## config.mk

```make
export PLATFORM = asap7
export DESIGN_NAME = decoder38_pulse
export DESIGN_NICKNAME = d
export VERILOG_FILES = /design/src/rtl/dec_pkg.sv /design/src/rtl/decoder38_comb.sv /design/src/rtl/decoder38_pulse.sv
export SDC_FILE = /design/constraint.sdc
export NUM_CORES = 1
export LEC_CHECK = 0
export BUFFER_PORTS_ARGS = -buffer_cell BUFx4_ASAP7_75t_R
export CAP_MARGIN = 10
export CORE_UTILIZATION = 59
export CORNER = BC
export DETAILED_ROUTE_END_ITERATION = 8
export PLACE_DENSITY_LB_ADDON = 0.05
export SLEW_MARGIN = 20
export SYNTH_ARGS = -nofsm -noshare
export SYNTH_HDL_FRONTEND = slang
export SYNTH_SLANG_ARGS = --single-unit
```

## constraint.sdc

```tcl
# times in ps, capacitances in fF
create_clock -name clk -period 400 [get_ports clk]
set_clock_uncertainty 15 [all_clocks]
set_input_delay 20 -clock clk [delete_from_list [all_inputs] [get_ports clk]]
set_output_delay 20 -clock clk [all_outputs]
set_load 1 [all_outputs]
```

## src/rtl/dec_pkg.sv

```systemverilog
`default_nettype none
// +------------------------------------------------------------------+
// | Package : dec_pkg                                                |
// | Brief   : shared types and helpers for the 3-to-8 pulse decoder  |
// | Rev     : 1.0  initial release                                   |
// +------------------------------------------------------------------+
package dec_pkg;

  // Pulse sequencer states; encodings are fixed so waveforms stay readable.
  typedef enum logic [1:0] {
    IDLE  = 2'd0,
    DRIVE = 2'd1,
    GAP   = 2'd2
  } state_t;

  localparam int ONEHOT_W = 8;

  // Bit n of the result is set when code equals n (code MSB is code[0]).
  function automatic logic [0:ONEHOT_W-1] onehot3(input logic [0:2] code);
    logic [0:ONEHOT_W-1] v;
    v       = '0;
    v[code] = 1'b1;
    return v;
  endfunction

endpackage
`default_nettype wire

```

## src/rtl/decoder38_comb.sv

```systemverilog
`default_nettype none
// +------------------------------------------------------------------+
// | Module : decoder38_comb                                          |
// | Brief  : pure combinational 3-bit code to 8-bit one-hot decode   |
// | Rev    : 1.0  initial release                                    |
// +------------------------------------------------------------------+
module decoder38_comb
  import dec_pkg::*;
(
  input  logic [0:2]          i_code,
  output logic [0:ONEHOT_W-1] o_onehot
);

  assign o_onehot = onehot3(i_code);

endmodule
`default_nettype wire

```

## src/rtl/decoder38_pulse.sv

```systemverilog
`default_nettype none
// +------------------------------------------------------------------+
// | Module : decoder38_pulse                                         |
// | Brief  : registered 3-to-8 decoder; accepts a code via valid/     |
// |          ready, drives its one-hot line HOLD_CYCLES clocks, then |
// |          idles GAP_CYCLES clocks before accepting again          |
// | Rev    : 1.0  initial release                                    |
// +------------------------------------------------------------------+
module decoder38_pulse
  import dec_pkg::*;
#(
  parameter int HOLD_CYCLES = 4,
  parameter int GAP_CYCLES  = 1,
  parameter int CNT_W       = 4
) (
  input  logic                clk,
  input  logic                rst_n,
  input  logic                enable,
  input  logic [0:2]          A,
  input  logic                valid,
  output logic                ready,
  output logic [0:ONEHOT_W-1] Q,
  output logic                busy,
  output logic                done
);

  // Refuse to build a configuration whose counter would need to wrap.
  if (HOLD_CYCLES < 1 || GAP_CYCLES < 0 ||
      (HOLD_CYCLES - 1) > (2**CNT_W - 1) ||
      (GAP_CYCLES - 1) > (2**CNT_W - 1)) begin : g_param_check
    $error("decoder38_pulse: HOLD_CYCLES/GAP_CYCLES do not fit CNT_W");
  end

  localparam logic [CNT_W-1:0] c_hold_load = CNT_W'(HOLD_CYCLES - 1);
  localparam logic [CNT_W-1:0] c_gap_load  = CNT_W'((GAP_CYCLES > 0) ? GAP_CYCLES - 1 : 0);
  localparam bit               c_has_gap   = (GAP_CYCLES > 0);

  state_t              r_state;
  state_t              w_state_nxt;
  logic [CNT_W-1:0]    r_cnt;
  logic [CNT_W-1:0]    w_cnt_nxt;
  logic [0:2]          r_code;
  logic [0:2]          w_code_nxt;
  logic [0:ONEHOT_W-1] w_onehot_nxt;
  logic [0:ONEHOT_W-1] w_q_nxt;
  logic                w_busy_nxt;
  logic                w_done_nxt;
  logic [0:ONEHOT_W-1] r_q;
  logic                r_busy;
  logic                r_done;

  // Gating with rst_n keeps ready low while the block is held in reset,
  // so an upstream producer cannot believe a code was taken.
  assign ready = rst_n & enable & (r_state == IDLE);

  // Decode of the code that will be latched at the coming edge; the
  // registered copy of this is what appears on Q.
  decoder38_comb u_dec (
    .i_code   (w_code_nxt),
    .o_onehot (w_onehot_nxt)
  );

  // Next-state, counter and next-output computation.
  always_comb begin
    w_state_nxt = r_state;
    w_cnt_nxt   = r_cnt;
    w_code_nxt  = r_code;
    if (!enable) begin
      // Abort from any state; nothing of the pulse survives.
      w_state_nxt = IDLE;
      w_cnt_nxt   = '0;
    end else begin
      case (r_state)
        IDLE: begin
          // ready is implied here (enable high, state IDLE).
          if (valid) begin
            w_state_nxt = DRIVE;
            w_cnt_nxt   = c_hold_load;
            w_code_nxt  = A;
          end
        end
        DRIVE: begin
          if (r_cnt == '0) begin
            if (c_has_gap) begin
              w_state_nxt = GAP;
              w_cnt_nxt   = c_gap_load;
            end else begin
              w_state_nxt = IDLE;
              w_cnt_nxt   = '0;
            end
          end else begin
            w_cnt_nxt = r_cnt - CNT_W'(1);
          end
        end
        GAP: begin
          if (r_cnt == '0) begin
            w_state_nxt = IDLE;
            w_cnt_nxt   = '0;
          end else begin
            w_cnt_nxt = r_cnt - CNT_W'(1);
          end
        end
        default: begin
          w_state_nxt = IDLE;
          w_cnt_nxt   = '0;
        end
      endcase
    end
  end

  // Outputs are computed from the next state so that, once registered,
  // they line up exactly with the state they describe.
  always_comb begin
    w_q_nxt    = '0;
    w_busy_nxt = (w_state_nxt != IDLE);
    w_done_nxt = 1'b0;
    if (w_state_nxt == DRIVE) begin
      w_q_nxt    = w_onehot_nxt;
      w_done_nxt = (w_cnt_nxt == '0);
    end
  end

  // State, counter, latched code and registered outputs; reset clears
  // the outputs immediately, independent of the clock.
  always_ff @(posedge clk or negedge rst_n) begin
    if (!rst_n) begin
      r_state <= IDLE;
      r_cnt   <= '0;
      r_code  <= '0;
      r_q     <= '0;
      r_busy  <= 1'b0;
      r_done  <= 1'b0;
    end else begin
      r_state <= w_state_nxt;
      r_cnt   <= w_cnt_nxt;
      r_code  <= w_code_nxt;
      r_q     <= w_q_nxt;
      r_busy  <= w_busy_nxt;
      r_done  <= w_done_nxt;
    end
  end

  assign Q    = r_q;
  assign busy = r_busy;
  assign done = r_done;

`ifndef SYNTHESIS
  // An unknown code on an accepted handshake would latch garbage.
  always_ff @(posedge clk) begin
    if (rst_n && valid && ready) begin
      assert (!$isunknown(A))
        else $error("decoder38_pulse: A is X/Z on accept");
    end
  end
`endif

endmodule
`default_nettype wire
```

== Word-level counts from Yosys, hierarchy flattened ==
Index checks and enable logic that the tools add are counted.
Word-level totals
  word-level logic and storage cells: 37
  bits in writable memories: 0
  memories: 0
  latch bits: 0
  output and inout port bits: 11
  memory bits (read-only): 0
  flip-flop bits (word level): 19
Cells by class
  bitwise logic cells: 3
  reduce and logical (&&, ||, !) cells: 6
  $add $sub $neg: 1
  $mul: 0
  shift operators: 0
  muxes and demuxes: 16
  div/mod/pow operators: 0
  $lt $le $gt $ge: 2
  equality and inequality tests: 3
Operators by type and width (number)
  two-way mux 4 bit: 3
  two-way mux 3 bit: 3
  zero test 4 bit: 2
  two-way mux 2 bit: 4
  two-way mux 8 bit: 1
  case mux 4 bit (2 select lines): 1
  case mux 2 bit (3 select lines): 1
  == test 2 x 1 -> 1 bit (second input constant): 2
  >= comparator 4 bit (second input constant): 1
  < comparator 4 x 1 -> 1 bit (second input constant): 1
  inverter 3 -> 4 bit: 1
  subtractor 4 x 1 -> 4 bit (second input constant): 1
  demux 1 bit (select 3 bit): 1
  AND 1 bit: 2
  == test 2 bit (second input constant): 1
  zero test 2 bit: 1
  two-way mux 1 bit: 2
  nonzero test 2 bit: 1
  OR reduction 2 bit: 1
  logical AND 1 bit: 1

== Logic depth before layout (Yosys ltp) ==
Gate-level depths: netlist of run 1.
  depth after elaboration: 9
  gate-level depth with buffers: 6
  mapped depth without buffers: 5

== Modules after synthesis ==
From an unflattened synthesis of run 1, not the netlist that was laid out.
Unflattened totals
  cell total of the unflattened synthesis: 98
  area total of the unflattened synthesis: 14.361 sq um
Modules (own cells, without submodules)
  decoder38_pulse: seq. area each 7.203 sq um, cells each 86, area each 13.224 sq um, times used 1
  decoder38_comb: seq. area each 0.000 sq um, cells each 12, area each 1.137 sq um, times used 1

== Least setup slack after synthesis of run 1 ==
OpenSTA, ideal clock, no wires.
  kind: reg2reg
  from: reg r_state[1]
  to: reg r_q (netlist bit Q[1])
  setup slack: 213.6 ps
  path buffers: 1
  stages on the path, launching flop included: 6
  arrival time: 156.7 ps
  cell sequence: DFFASRHQNx1 BUFx6f AND4x2 OR2x2 AND4x2 AND3x2
On the way
  word-level cells in the longest chain between the ends: 9
  elaborated cells between the ends (all ways): 18
  those cells by class: order compare (2); eq/ne (3); mux (10); bitwise (1); reduce/logical (2)
RTL lines
  start, declared: line decoder38_pulse.sv:38  | state_t r_state;
  start signal, assigned: line decoder38_pulse.sv:134  | r_state <= w_state_nxt;
  zero test 2 bit: line decoder38_pulse.sv:73  | case (r_state)
  two-way mux 3 bit: line decoder38_pulse.sv:73
  two-way mux 3 bit: line decoder38_pulse.sv:68  | if (!enable) begin
  inverter 3 -> 4 bit (implied by the code): line dec_pkg.sv:22  | v[code] = 1'b1;
  >= comparator 4 bit (implied by the code) or < comparator 4 x 1 -> 1 bit (tied branches): line dec_pkg.sv:22
  logical AND 1 bit (implied by the code): line dec_pkg.sv:22
  two-way mux 1 bit (implied by the code): line dec_pkg.sv:22
  demux 1 bit (select 3 bit): line dec_pkg.sv:22
  two-way mux 8 bit (*): line decoder38_pulse.sv:117  | if (w_state_nxt == DRIVE) begin
  via w_q_nxt, one bit: line decoder38_pulse.sv:45  | logic [0:ONEHOT_W-1] w_q_nxt;
  end signal, assigned: line decoder38_pulse.sv:137  | r_q <= w_q_nxt;
  end, declared: line decoder38_pulse.sv:48  | logic [0:ONEHOT_W-1] r_q;
The timed path passes the listed nets; every way through them passes the cells marked *.

== Worst setup path in the final report of run 1 ==
  from: reg r_state[1]
  to: reg r_q (netlist bit Q[5])
The elaborated chain is that of the path after synthesis.

==> run summary, run 1 <==
Status
* finished, final reports clean — result of the run

Placement
* 17 — Port Buf Inserts
* 168 um — detailed-placement wirelength estimate
* 0.537 — global placer's final weighted congestion
* 17.1 um^2 — Post-Place Cell Area

Clock network
* BUFx2 — root buffer selected by CTS
* built — TritonCTS clock tree
* 2 — number of buffers on the longest clock path
* 1 — maximum level of the CTS H-tree
* 22 ps — clock slew at reported path FFs
* 3 — clock buffer count from CTS
* 0 — number of cells upsized or downsized after cts
* 19 — CTS Sinks
* 32 ps — clock latency on the worst-skew pair

Synthesis
* 50.9% — area share of the leading cell type in the synthesized netlist
* 50.9% — sequential fraction of the synthesis area
* 14.2 um^2 — mapped cell area
* 100 — Gate Count Post-Synth
* 0.142 um^2 — Syn Area/Cell
* 1 — warning count from the yosys run
* 19 — synthesized flop and latch total
* DFFASRHQNx1 — area leader, netlist
* DFFASRHQNx1 (51%), INVx1 (7.4%), AND2x2 (4.9%) — biggest area contributors in the synthesized netlist
* 28 — post-synth cell types

Cells and area
* 0 — count of antenna diodes in the layout
* 79.0% — final standard cell utilization of the core
* 17.6 um^2 — post-route design area
* 115 — # fillers
* 146 — Final Net Count
* 24.5% — growth of design area from synthesis to finish
* INVx1 — most common library cell in the layout ignoring fill and taps
* INVx1 (24), DFFASRHQNx1 (19), TIEHIx1 (19) — highest-count cells in the layout ignoring fill and taps
* 34.8% — share of final-layout standard cells stronger than drive strength 1

Die
* 22.3 um^2 — area of the core region
* 6.90 um — die extent in y
* 47.6 um^2 — Die Footprint
* 17 — row cnt
* 18 — I/O pins
* 63.5% — initial cell density of the core
* 6.90 um — floorplan die width

Worst setup path
* register — crit end category
* 205 ps — data arrival time of the worst path
* 61 ps — slowest cell delay on critical path
* DFFASRHQNx1 — Crit-path slowest cell
* 7 — largest fanout on the critical path
* r_state[1]$_DFF_PN0_ — source of the critical timing path
* register to register — worst setup path class
* AND4x2 > OR2x2 > AND4x2 > AND3x2 — cell-by-cell trace of the critical path
* Q[5]$_DFF_PN0_ — CP endpoint
* AND4x2 — most frequent cell on the critical path
* 201 ps — setup slack on the worst flop-to-flop path
* 4 — cell depth of the worst flop-to-flop path
* r_state[1]$_DFF_PN0_ — beginning of the worst register-to-register path
* register — Critical Path Source Type
* 405 ps — required time of the critical path
* Q[5]$_DFF_PN0_ — terminus of the critical flop-to-flop path

Min path
* input port to register — worst hold path type

Timing
* 0 — Finish-stage setup viols
* 56.8 ps — transition at the pin with the smallest max-transition slack
* 0 — number of pins with negative max-slew slack in the final report
* 82.3% — headroom to the max-slew limit
* 5.01 GHz — Max Fclk
* 199 ps — time the final worst path needs with I/O delays and setup
* 3.35 ps — worst hold slack
* 0 ps — Total Negative Setup Slacks
* 0 — number of failing hold endpoints at the final stage
* 49.9% — share of the clock period used by the worst path
* false — RSZ-0062 raised after global routing

Power
* 8.34 nW — leak pwr
* 41.5% — sequential share of power
* 9860 mW/mm^2 — Power Dens Cells
* 0.110 mW — internal power consumption
* 36.9% — switching share of power
* 3.83 mV — IR Drop Worst-Case VDD
* 19.5% — fraction of power consumed by the clock network
* 39.1% — proportion of power drawn by combinational gates
* 0.0641 mW — Switching Power

Routing
* 214 um — DRT Wirelength
* 0 — Antenna Violating Nets Remaining
* 937 — total number of vias
* 13 — DRT iter0 DRCs
* 5.45 — average vias per placed instance
* 2 — DRT Pass-1 Iters
* 1.24 um — post-detailed-route wirelength per cell
* 0 — total DRC errors in the routed layout

Run
* 0 — max-cap viol count

Global routing
* 20 — pin count of the biggest net entering global routing
* 853 — number of global-route vias before repair
* 367 um — global-route wire length before repair
* 5.78% — aggregate global-route resource usage
* 0 — Remaining Overflow, GRT

## layout make-up
class	count	area, um^2	share of cell area (%)
tie	19	0.831	4.71
sequential	19	7.20	40.9
inverter	26	1.18	6.70
tap	34	0.991	5.62
clock buffer	4	0.292	1.65
multi-input combinational	50	5.18	29.4
timing repair buffer	20	1.95	11.1
## worst min-delay path by stage
stage                     start                  end  cells past startpoint
after floorplan           rst_n       Q[0]$_DFF_PN0_                      0
after global placement    rst_n       Q[1]$_DFF_PN0_                      1
after detailed placement  rst_n       Q[3]$_DFF_PN0_                      1
after CTS                  A[2]  r_code[2]$_DFF_PN0_                      4
after global routing       A[2]  r_code[2]$_DFF_PN0_                      4
final                      A[2]  r_code[2]$_DFF_PN0_                      4
## flip-flops by register name, indices dropped and copies added, names as in the netlist
| register | cells |
|---|---|
| Q | 8 |
| busy | 1 |
| r_cnt | 4 |
| r_state | 2 |
| done | 1 |
| r_code | 3 |
## power by group through the flow
stage                     combinational, mW  clock (mW)  sequential (mW)
after global routing                 0.0707      0.0359           0.0726
after global placement               0.0663           0           0.0733
final                                0.0679      0.0338           0.0721
after detailed placement             0.0666           0           0.0737
after CTS                            0.0675      0.0342           0.0720
after floorplan                      0.0607           0           0.0680
## layer usage
| layer | global-route usage [%] | wire length [um] |
|---|---|---|
| M6 | 0 | 0 |
| M3 | 11.1 | 106 |
| M5 | 1.66 | 5 |
| M7 | 0 | 0 |
| M4 | 2.32 | 27 |
| M2 | 13.4 | 75 |
## metrics by stage
| stage | setup slack [ps] | cells | power, mW |
|---|---|---|---|
| 6_report | 201 | 172 | 0.174 |
| 5_1_grt | 196 | 172 | 0.179 |
| 4_1_cts | 202 | 172 | 0.174 |
| 3_5_place_dp | 206 | 165 | 0.140 |
| 3_3_place_gp | 209 | 165 | 0.140 |
| 2_1_floorplan | 214 | 118 | 0.129 |
## logic make-up (layout without fill, tap and decap cells)
logic type,after synthesis,in the layout,share of synthesized area [%]
simple gates,38,38,25.8
buf+inv,30,50,12.3
flops,19,19,50.9
compound gates,11,11,9.58
other cells,1,19,0.309
xor+xnor,1,1,1.13
## worst max-delay path, delay by kind of cell, from the launching register on
| kind | cells | cell delay [ps] |
|---|---|---|
| simple gates | 4 | 109 |
| flops | 1 | 61 |
## what timing repair did
action | CTS | global route
endpoints found under the setup margin | 0 | 0
setup buffers | 0 | 0
endpoints found under the hold margin | 20 | 0
hold buffers | 3 | 0
## synth_stat cells
library cell and n:
XOR2x2 1, BUFx12f 1, OR3x1 2, AND3x2 4
OA21x2 1, NAND3x1 1, INVx2 1, AND3x1 8
AND5x1 2, TIEHIx1 1, INVx3 1, AOI21x1 1
NOR2x1 2, OA211x2 2, NAND2x1 5, AOI22x1 2
BUFx6f 1, DFFASRHQNx1 19, AND2x2 8, AND4x1 1
OR2x2 2, AND4x2 2, AOI211x1 1, AO21x2 2
BUFx2 2, AO32x1 2, NOR3x1 1, INVx1 24
Note: power is estimated with default switching activity, not from simulation.
==> inputs of run 2 (changes only) <==
--- a/config.mk
+++ b/config.mk
@@ -5,9 +5,10 @@
 export SDC_FILE = /design/constraint.sdc
 export NUM_CORES = 1
 export LEC_CHECK = 0
+export ABC_AREA = 1
 export BUFFER_PORTS_ARGS = -buffer_cell BUFx4_ASAP7_75t_R
 export CAP_MARGIN = 10
-export CORE_UTILIZATION = 59
+export CORE_UTILIZATION = 55
 export CORNER = BC
 export DETAILED_ROUTE_END_ITERATION = 8
 export PLACE_DENSITY_LB_ADDON = 0.05
==> constraint.sdc (replaced) <==
# times in ps, capacitances in fF
create_clock -name clk -period 200 [get_ports clk]
set_clock_uncertainty 15 [all_clocks]
set_input_delay 10 -clock clk [delete_from_list [all_inputs] [get_ports clk]]
set_output_delay 10 -clock clk [all_outputs]
set_load 1 [all_outputs]
==> run summary, run 2 <==
Status
* finished, final reports clean — result of the run

Synthesis
* 14.7 um^2 — mapped cell area, +3.7%
* DFFASRHQNx1 (49%), NAND2x1 (8.3%), NOR2x1 (7.7%) — biggest area contributors in the synthesized netlist
* DFFASRHQNx1 — most repeated cell in the gate-level netlist after synthesis
* DFFASRHQNx1 (19), INVx1 (18), NAND2x1 (14) — most used standard cells in the synthesized netlist
* 103 — Gate Count Post-Synth, +3.0%
* 100% — async set-reset flop share out of synthesis, unchanged
* 49.1% — area share of the leading cell type in the synthesized netlist, -1.8 points
* DFFASRHQNx1 — prevailing post-synth register cell
* 19 — synthesized flop and latch total, unchanged
* 1 — warning count from the yosys run, unchanged
* DFFASRHQNx1 — area leader, netlist
* 49.1% — sequential fraction of the synthesis area, -1.8 points
* 0.143 um^2 — Syn Area/Cell, +0.69%
* 22 — post-synth cell types, -21%

Routing
* 4.98 — average vias per placed instance, -8.6%
* 1.19 um — post-detailed-route wirelength per cell, -4.5%
* 233 um — DRT Wirelength, +8.9%
* 0 — Antenna Violating Nets Remaining, unchanged
* 9 — DRT iter0 DRCs, -4
* 976 — total number of vias, +4.2%
* 2 — DRT Pass-1 Iters, unchanged
* 0 — total DRC errors in the routed layout, unchanged

Die
* 24.9 um^2 — area of the core region, +12%
* 18 — I/O pins, unchanged
* 7.17 um — floorplan die width, +3.9%
* 58.9% — initial cell density of the core, -4.6 points
* 7.17 um — die extent in y, +3.9%
* 18 — row cnt, +1
* 51.4 um^2 — Die Footprint, +7.9%

Global routing
* 20 — pin count of the biggest net entering global routing, unchanged
* 0 — Remaining Overflow, GRT, unchanged
* 6.16% — aggregate global-route resource usage, +0.39 points
* 981 — number of global-route vias before repair, +15%
* M3 — global routing's busiest layer
* 11.4% — M2 track utilization from global routing, -2.0 points
* 2.15% — M4 global-route usage, -0.17 points
* 396 um — global-route wire length before repair, +7.9%
* 14.0% — global routing M3 resource utilization, +3.0 points

Clock network
* 19 — CTS Sinks, unchanged
* 26 ps — clock slew at reported path FFs, +4 ps
* 2 — number of buffers on the longest clock path, unchanged
* 3 — clock buffer count from CTS, unchanged
* 1 — maximum level of the CTS H-tree, unchanged
* 0 — postcts setup bufs, unchanged
* built — TritonCTS clock tree
* 35 ps — clock latency on the worst-skew pair, +2 ps
* BUFx2 — root buffer selected by CTS

Worst setup path
* register — crit end category
* Q[2]$_DFF_PN0_ — CP endpoint
* 210 ps — required time of the critical path, -196 ps
* 198 ps — data arrival time of the worst path, -6 ps
* register — Critical Path Source Type
* r_state[0]$_DFF_PN0_ — beginning of the worst register-to-register path
* r_state[0]$_DFF_PN0_ — source of the critical timing path
* register to register — worst setup path class
* 53 ps — slowest cell delay on critical path, -8 ps
* 7 — largest fanout on the critical path, unchanged
* NAND2x2 > NOR2x2 > NAND2x1 > OAI21x1 > INVx3 > NAND2x1 > NOR2x1 — cell-by-cell trace of the critical path
* 7 — cell depth of the worst flop-to-flop path, +3
* Q[2]$_DFF_PN0_ — terminus of the critical flop-to-flop path
* 11 ps — setup slack on the worst flop-to-flop path, -189 ps
* DFFASRHQNx1 — Crit-path slowest cell
* NAND2x1 — most frequent cell on the critical path

Cells and area
* DFFASRHQNx1 (19), TIEHIx1 (19), INVx1 (18), BUFx2 (18), BUFx4 (17) — highest-count cells in the layout ignoring fill and taps
* 0 — count of antenna diodes in the layout, unchanged
* 35.7% — growth of design area from synthesis to finish
* 168 — Final Net Count, +15%
* 196 — final non-filler cell total, +14%
* 8 — max reg flops, unchanged
* 7.20 um^2 — register area, unchanged
* 37.5% — share of final-layout standard cells stronger than drive strength 1, +2.7 points
* 6.23 um^2 — area occupied by multi-input gates, +20%
* 132 — # fillers, +15%

Placement
* 169 um — detailed-placement wirelength estimate, +0.24%
* 177 — placed cell count, +7.3%
* 17 — Port Buf Inserts, unchanged
* 0.506 — global placer's final weighted congestion, -5.8%

Power
* 11.4 mV — IR Drop Worst-Case VDD, +200%
* 9.72 nW — leak pwr, +17%
* 25100 mW/mm^2 — Power Dens Cells, +150%
* 0.499 mW — overall power, +190%

Timing
* 4.16 ps — worst hold slack, +0.810 ps
* 5.30 GHz — Max Fclk, +5.7%
* 0 — number of pins with negative max-slew slack in the final report, unchanged
* 57.7 ps — transition at the pin with the smallest max-transition slack, +0.975 ps
* 82.0% — headroom to the max-slew limit, -0.30 points
* false — RSZ-0062 raised after global routing
* 0 — Finish-stage setup viols, unchanged
* 94.4% — share of the clock period used by the worst path, +45 points
* 0 ps — Total Negative Setup Slacks, unchanged
* 0 — number of failing hold endpoints at the final stage, unchanged
* 189 ps — time the final worst path needs with I/O delays and setup, -10.7 ps

Min path
* input port to async pin — worst hold path type

Run
* 0 — max-cap viol count, unchanged

-- run 2: changes by cell type after synthesis, sizes merged, moves of 3 or more --
| cell | previous run | this run |
|---|---|---|
| AND4 | 3 | 0 |
| NOR2 | 2 | 15 |
| AOI21 | 1 | 6 |
| NAND2 | 5 | 18 |
| OAI21 | 0 | 6 |
| AND3 | 12 | 1 |
| AND2 | 8 | 3 |
| INV | 26 | 22 |
-- run 2: routing by layer --
layer	part of all wire, %	routed length, um	vias to the layer above
M1	-	-	397
M2	34	79	519
M3	54	126	46
M4	6.9	16	14
M5	4.3	10	0
M6	0	0	0
M7	0	0	-
-- run 2: worst min-delay path by stage --
stage	cells after the start	from	to	slack, ps
2_1_floorplan	0	rst_n	Q[0]$_DFF_PN0_	-22
3_3_place_gp	1	rst_n	Q[6]$_DFF_PN0_	4
3_5_place_dp	1	rst_n	r_code[0]$_DFF_PN0_	4
4_1_cts	4	valid	r_cnt[3]$_DFF_PN0_	0.03
5_1_grt	4	rst_n	r_state[0]$_DFF_PN0_	5
6_report	4	rst_n	r_code[2]$_DFF_PN0_	4
-- run 2: layout make-up --
| type | count | share of cell area, % |
|---|---|---|
| clock buffer | 3 | 1.10 |
| sequential | 19 | 36.2 |
| inverter | 22 | 5.20 |
| multi-input combinational | 59 | 31.3 |
| tap | 36 | 5.27 |
| clock inverter | 1 | 0.439 |
| timing repair buffer | 37 | 16.4 |
| tie | 19 | 4.17 |
-- run 2: worst max-delay path, delay by kind of cell (launching register included) --
family                 cells  cell delay [ps]
buffers and inverters      1               11
AOI/OAI and AO/OA          1               21
and+or+nand+nor            5               77
DFF                        1               53
-- run 2: logic make-up after synthesis --
family | synth area share [%]
compound gates | 12.6
other cells | 0.298
xor+xnor | 1.09
flops | 49.1
simple gates | 28.7
buf+inv | 8.24
-- run 2: through the flow --
step           util [%]  area (um^2)  worst slack (ps)
3_5_place_dp       74.3         18.5              14.5
5_1_grt            79.9         19.9              6.27
4_1_cts            79.6         19.8              12.2
3_3_place_gp       74.3         18.5              18.0
2_1_floorplan         -         15.5              11.4
6_report           79.9         19.9              11.2
-- run 2: repair_timing --
item                                   4_1_cts  5_1_grt
hold buffers                                14        1
endpoints found under the hold margin       36        1
gates resized for setup                      0        0
-- run 2: where the power goes --
group,switching (mW),internal [mW]
clock network,0.0488,0.0238
registers,0.0182,0.143
logic,0.153,0.113
total,0.219,0.279
==> inputs of run 3 (changes only) <==
--- a/config.mk
+++ b/config.mk
@@ -5,12 +5,12 @@
 export SDC_FILE = /design/constraint.sdc
 export NUM_CORES = 1
 export LEC_CHECK = 0
-export ABC_AREA = 1
 export BUFFER_PORTS_ARGS = -buffer_cell BUFx4_ASAP7_75t_R
 export CAP_MARGIN = 10
 export CORE_UTILIZATION = 55
 export CORNER = BC
 export DETAILED_ROUTE_END_ITERATION = 8
+export GPL_TIMING_DRIVEN = 0
 export PLACE_DENSITY_LB_ADDON = 0.05
 export SLEW_MARGIN = 20
 export SYNTH_ARGS = -nofsm -noshare
==> run summary, run 3 (synthesis gave the netlist of run 1 again) <==
Routing
* 13 — DRT iter0 DRCs, +4
* 5.40 — average vias per placed instance, +8.5%
* 0 — total DRC errors in the routed layout, unchanged
* 236 um — DRT Wirelength, +1.3%
* 3 — DRT Pass-1 Iters, +1
* 1.28 um — post-detailed-route wirelength per cell, +7.9%
* 994 — total number of vias, +1.8%
* 0 — Antenna Violating Nets Remaining, unchanged

Power
* 0.391 mW — overall power, -22%
* 7.65 mV — IR Drop Worst-Case VDD, -33%
* 20800 mW/mm^2 — Power Dens Cells, -17%
* 9.50 nW — leak pwr, -2.3%

Global routing
* 6.09% — aggregate global-route resource usage, -0.072 points
* M3 — global routing's busiest layer
* 20 — pin count of the biggest net entering global routing, unchanged
* 0 — Remaining Overflow, GRT, unchanged
* 12.9% — M2 track utilization from global routing, +1.5 points
* 397 um — global-route wire length before repair, +0.25%
* 13.3% — global routing M3 resource utilization, -0.76 points
* 2.17% — M4 global-route usage, +0.020 points
* 923 — number of global-route vias before repair, -5.9%

Timing
* 0 — number of failing hold endpoints at the final stage, unchanged
* false — RSZ-0062 raised after global routing
* 0 — number of pins with negative max-slew slack in the final report, unchanged
* 0 ps — Total Negative Setup Slacks, unchanged
* 195 ps — time the final worst path needs with I/O delays and setup, +6.51 ps
* 60.2 ps — transition at the pin with the smallest max-transition slack, +2.48 ps
* 0 — Finish-stage setup viols, unchanged
* 97.6% — share of the clock period used by the worst path, +3.3 points
* 5.12 GHz — Max Fclk, -3.3%
* 81.2% — headroom to the max-slew limit, -0.78 points

Die
* 18 — I/O pins, unchanged
* 7.07 um — floorplan die width, -1.3%
* 24.4 um^2 — area of the core region, -2.1%
* 7.07 um — die extent in y, -1.3%
* 18 — row cnt, unchanged
* 58.0% — initial cell density of the core, -0.88 points
* 50.0 um^2 — Die Footprint, -2.6%

Placement
* 173 um — detailed-placement wirelength estimate, +2.5%
* 16 — Port Buf Inserts, -1
* 0.499 — global placer's final weighted congestion, -1.5%

Worst setup path
* 201 ps — data arrival time of the worst path, +3 ps
* register to register — worst setup path class
* register — Critical Path Source Type
* 206 ps — required time of the critical path, -4 ps
* 7 — largest fanout on the critical path, unchanged
* register — crit end category

Cells and area
* 156 — Final Net Count, -7.1%
* 33.2% — growth of design area from synthesis to finish
* 5.18 um^2 — area occupied by multi-input gates, -17%
* INVx1 — most common library cell in the layout ignoring fill and taps
* INVx1 (24), DFFASRHQNx1 (19), TIEHIx1 (19) — highest-count cells in the layout ignoring fill and taps
* 0 — count of antenna diodes in the layout, unchanged
* 135 — # fillers, +2.3%
* 8 — max reg flops, unchanged
* 7.20 um^2 — register area, unchanged
* 39.2% — share of final-layout standard cells stronger than drive strength 1, +1.7 points

Clock network
* BUFx2 — root buffer selected by CTS
* built — TritonCTS clock tree
* 34 ps — clock latency on the worst-skew pair, about the same
* 25 ps — clock slew at reported path FFs, about the same
* 3 — clock buffer count from CTS, unchanged
* 2 — number of buffers on the longest clock path, unchanged
* 0 — number of cells upsized or downsized after cts, unchanged
* 19 — CTS Sinks, unchanged
* 1 — maximum level of the CTS H-tree, unchanged

Status
* finished, final reports clean — result of the run

Min path
* input port to register — worst hold path type

Run
* 0 — max-cap viol count, unchanged

[run 3: cell count changes in the layout (fill, tap and decap cells not counted), sizes merged, moves of 5 or more]
cell	delta
NAND2	-13
NOR2	-13
AND3	+11
BUF	-6
OAI21	-6
AND2	+5
AOI21	-5
[run 3: cell type report]
cell class / instances / share of cell area, %
flip-flops and latches: 19 / 38.2
multi-input cells: 50 / 27.5
repair buffers: 26 / 12.8
inverters: 26 / 6.26
well taps: 36 / 5.57
tie cells: 19 / 4.41
plain buffers: 4 / 2.94
clock buffers: 4 / 2.40
[run 3: stage by stage]
| stage | utilization (%) | hold WS, ps | worst slack (ps) | instances | area, um^2 |
|---|---|---|---|---|---|
| after floorplan | - | -21.9 | 13.6 | 118 | 14.9 |
| after global placement | 72.2 | 4.54 | 7.69 | 170 | 17.6 |
| after detailed placement | 72.2 | 4.56 | 5.66 | 170 | 17.6 |
| after CTS | 76.2 | 0.0292 | 0.795 | 181 | 18.6 |
| after global routing | 77.2 | 0.196 | 2.29 | 184 | 18.9 |
| final | 77.2 | 0.726 | 4.72 | 184 | 18.9 |
[run 3: where the power goes]
group	internal (mW)	leakage, nW	total (mW)	switching [mW]
combinational	0.0766	7.11	0.159	0.0828
sequential	0.126	2.03	0.133	0.00689
clock	0.0540	0.359	0.0987	0.0447
total	0.257	9.50	0.391	0.134
[run 3: path summary, 6_finish.rpt]
check,from,to,slack (ps),cells past startpoint
max,r_state[1]$_DFF_PN0_,Q[7]$_DFF_PN0_,5,5
min,enable,r_state[1]$_DFF_PN0_,0.7,4
max reg2reg,r_state[1]$_DFF_PN0_,Q[7]$_DFF_PN0_,5,5
min reg2reg,r_code[1]$_DFF_PN0_,r_code[1]$_DFF_PN0_,38,2
max in group asynchronous,rst_n,r_code[2]$_DFF_PN0_,150,4
min in group asynchronous,rst_n,busy$_DFF_PN0_,4,4
[run 3: metal layers]
metal	vias to the layer above	wire [um]
M1	393	-
M2	523	78
M3	69	126
M4	9	27
M5	0	3
M6	0	0
M7	-	0
[run 3: repair_timing]
action / CTS / global route
hold buffers: 7 / 0
endpoints found under the setup margin: 0 / 1
setup buffers: 0 / 3
endpoints found under the hold margin: 26 / 0
[run 3: worst max-delay path, cell delays in order (launching register included)]
cell,delay [ps]
DFFASRHQNx1,46
BUFx6f,17
AND4x2,33
OR2x2,19
AND4x2,30
AND3x2,21
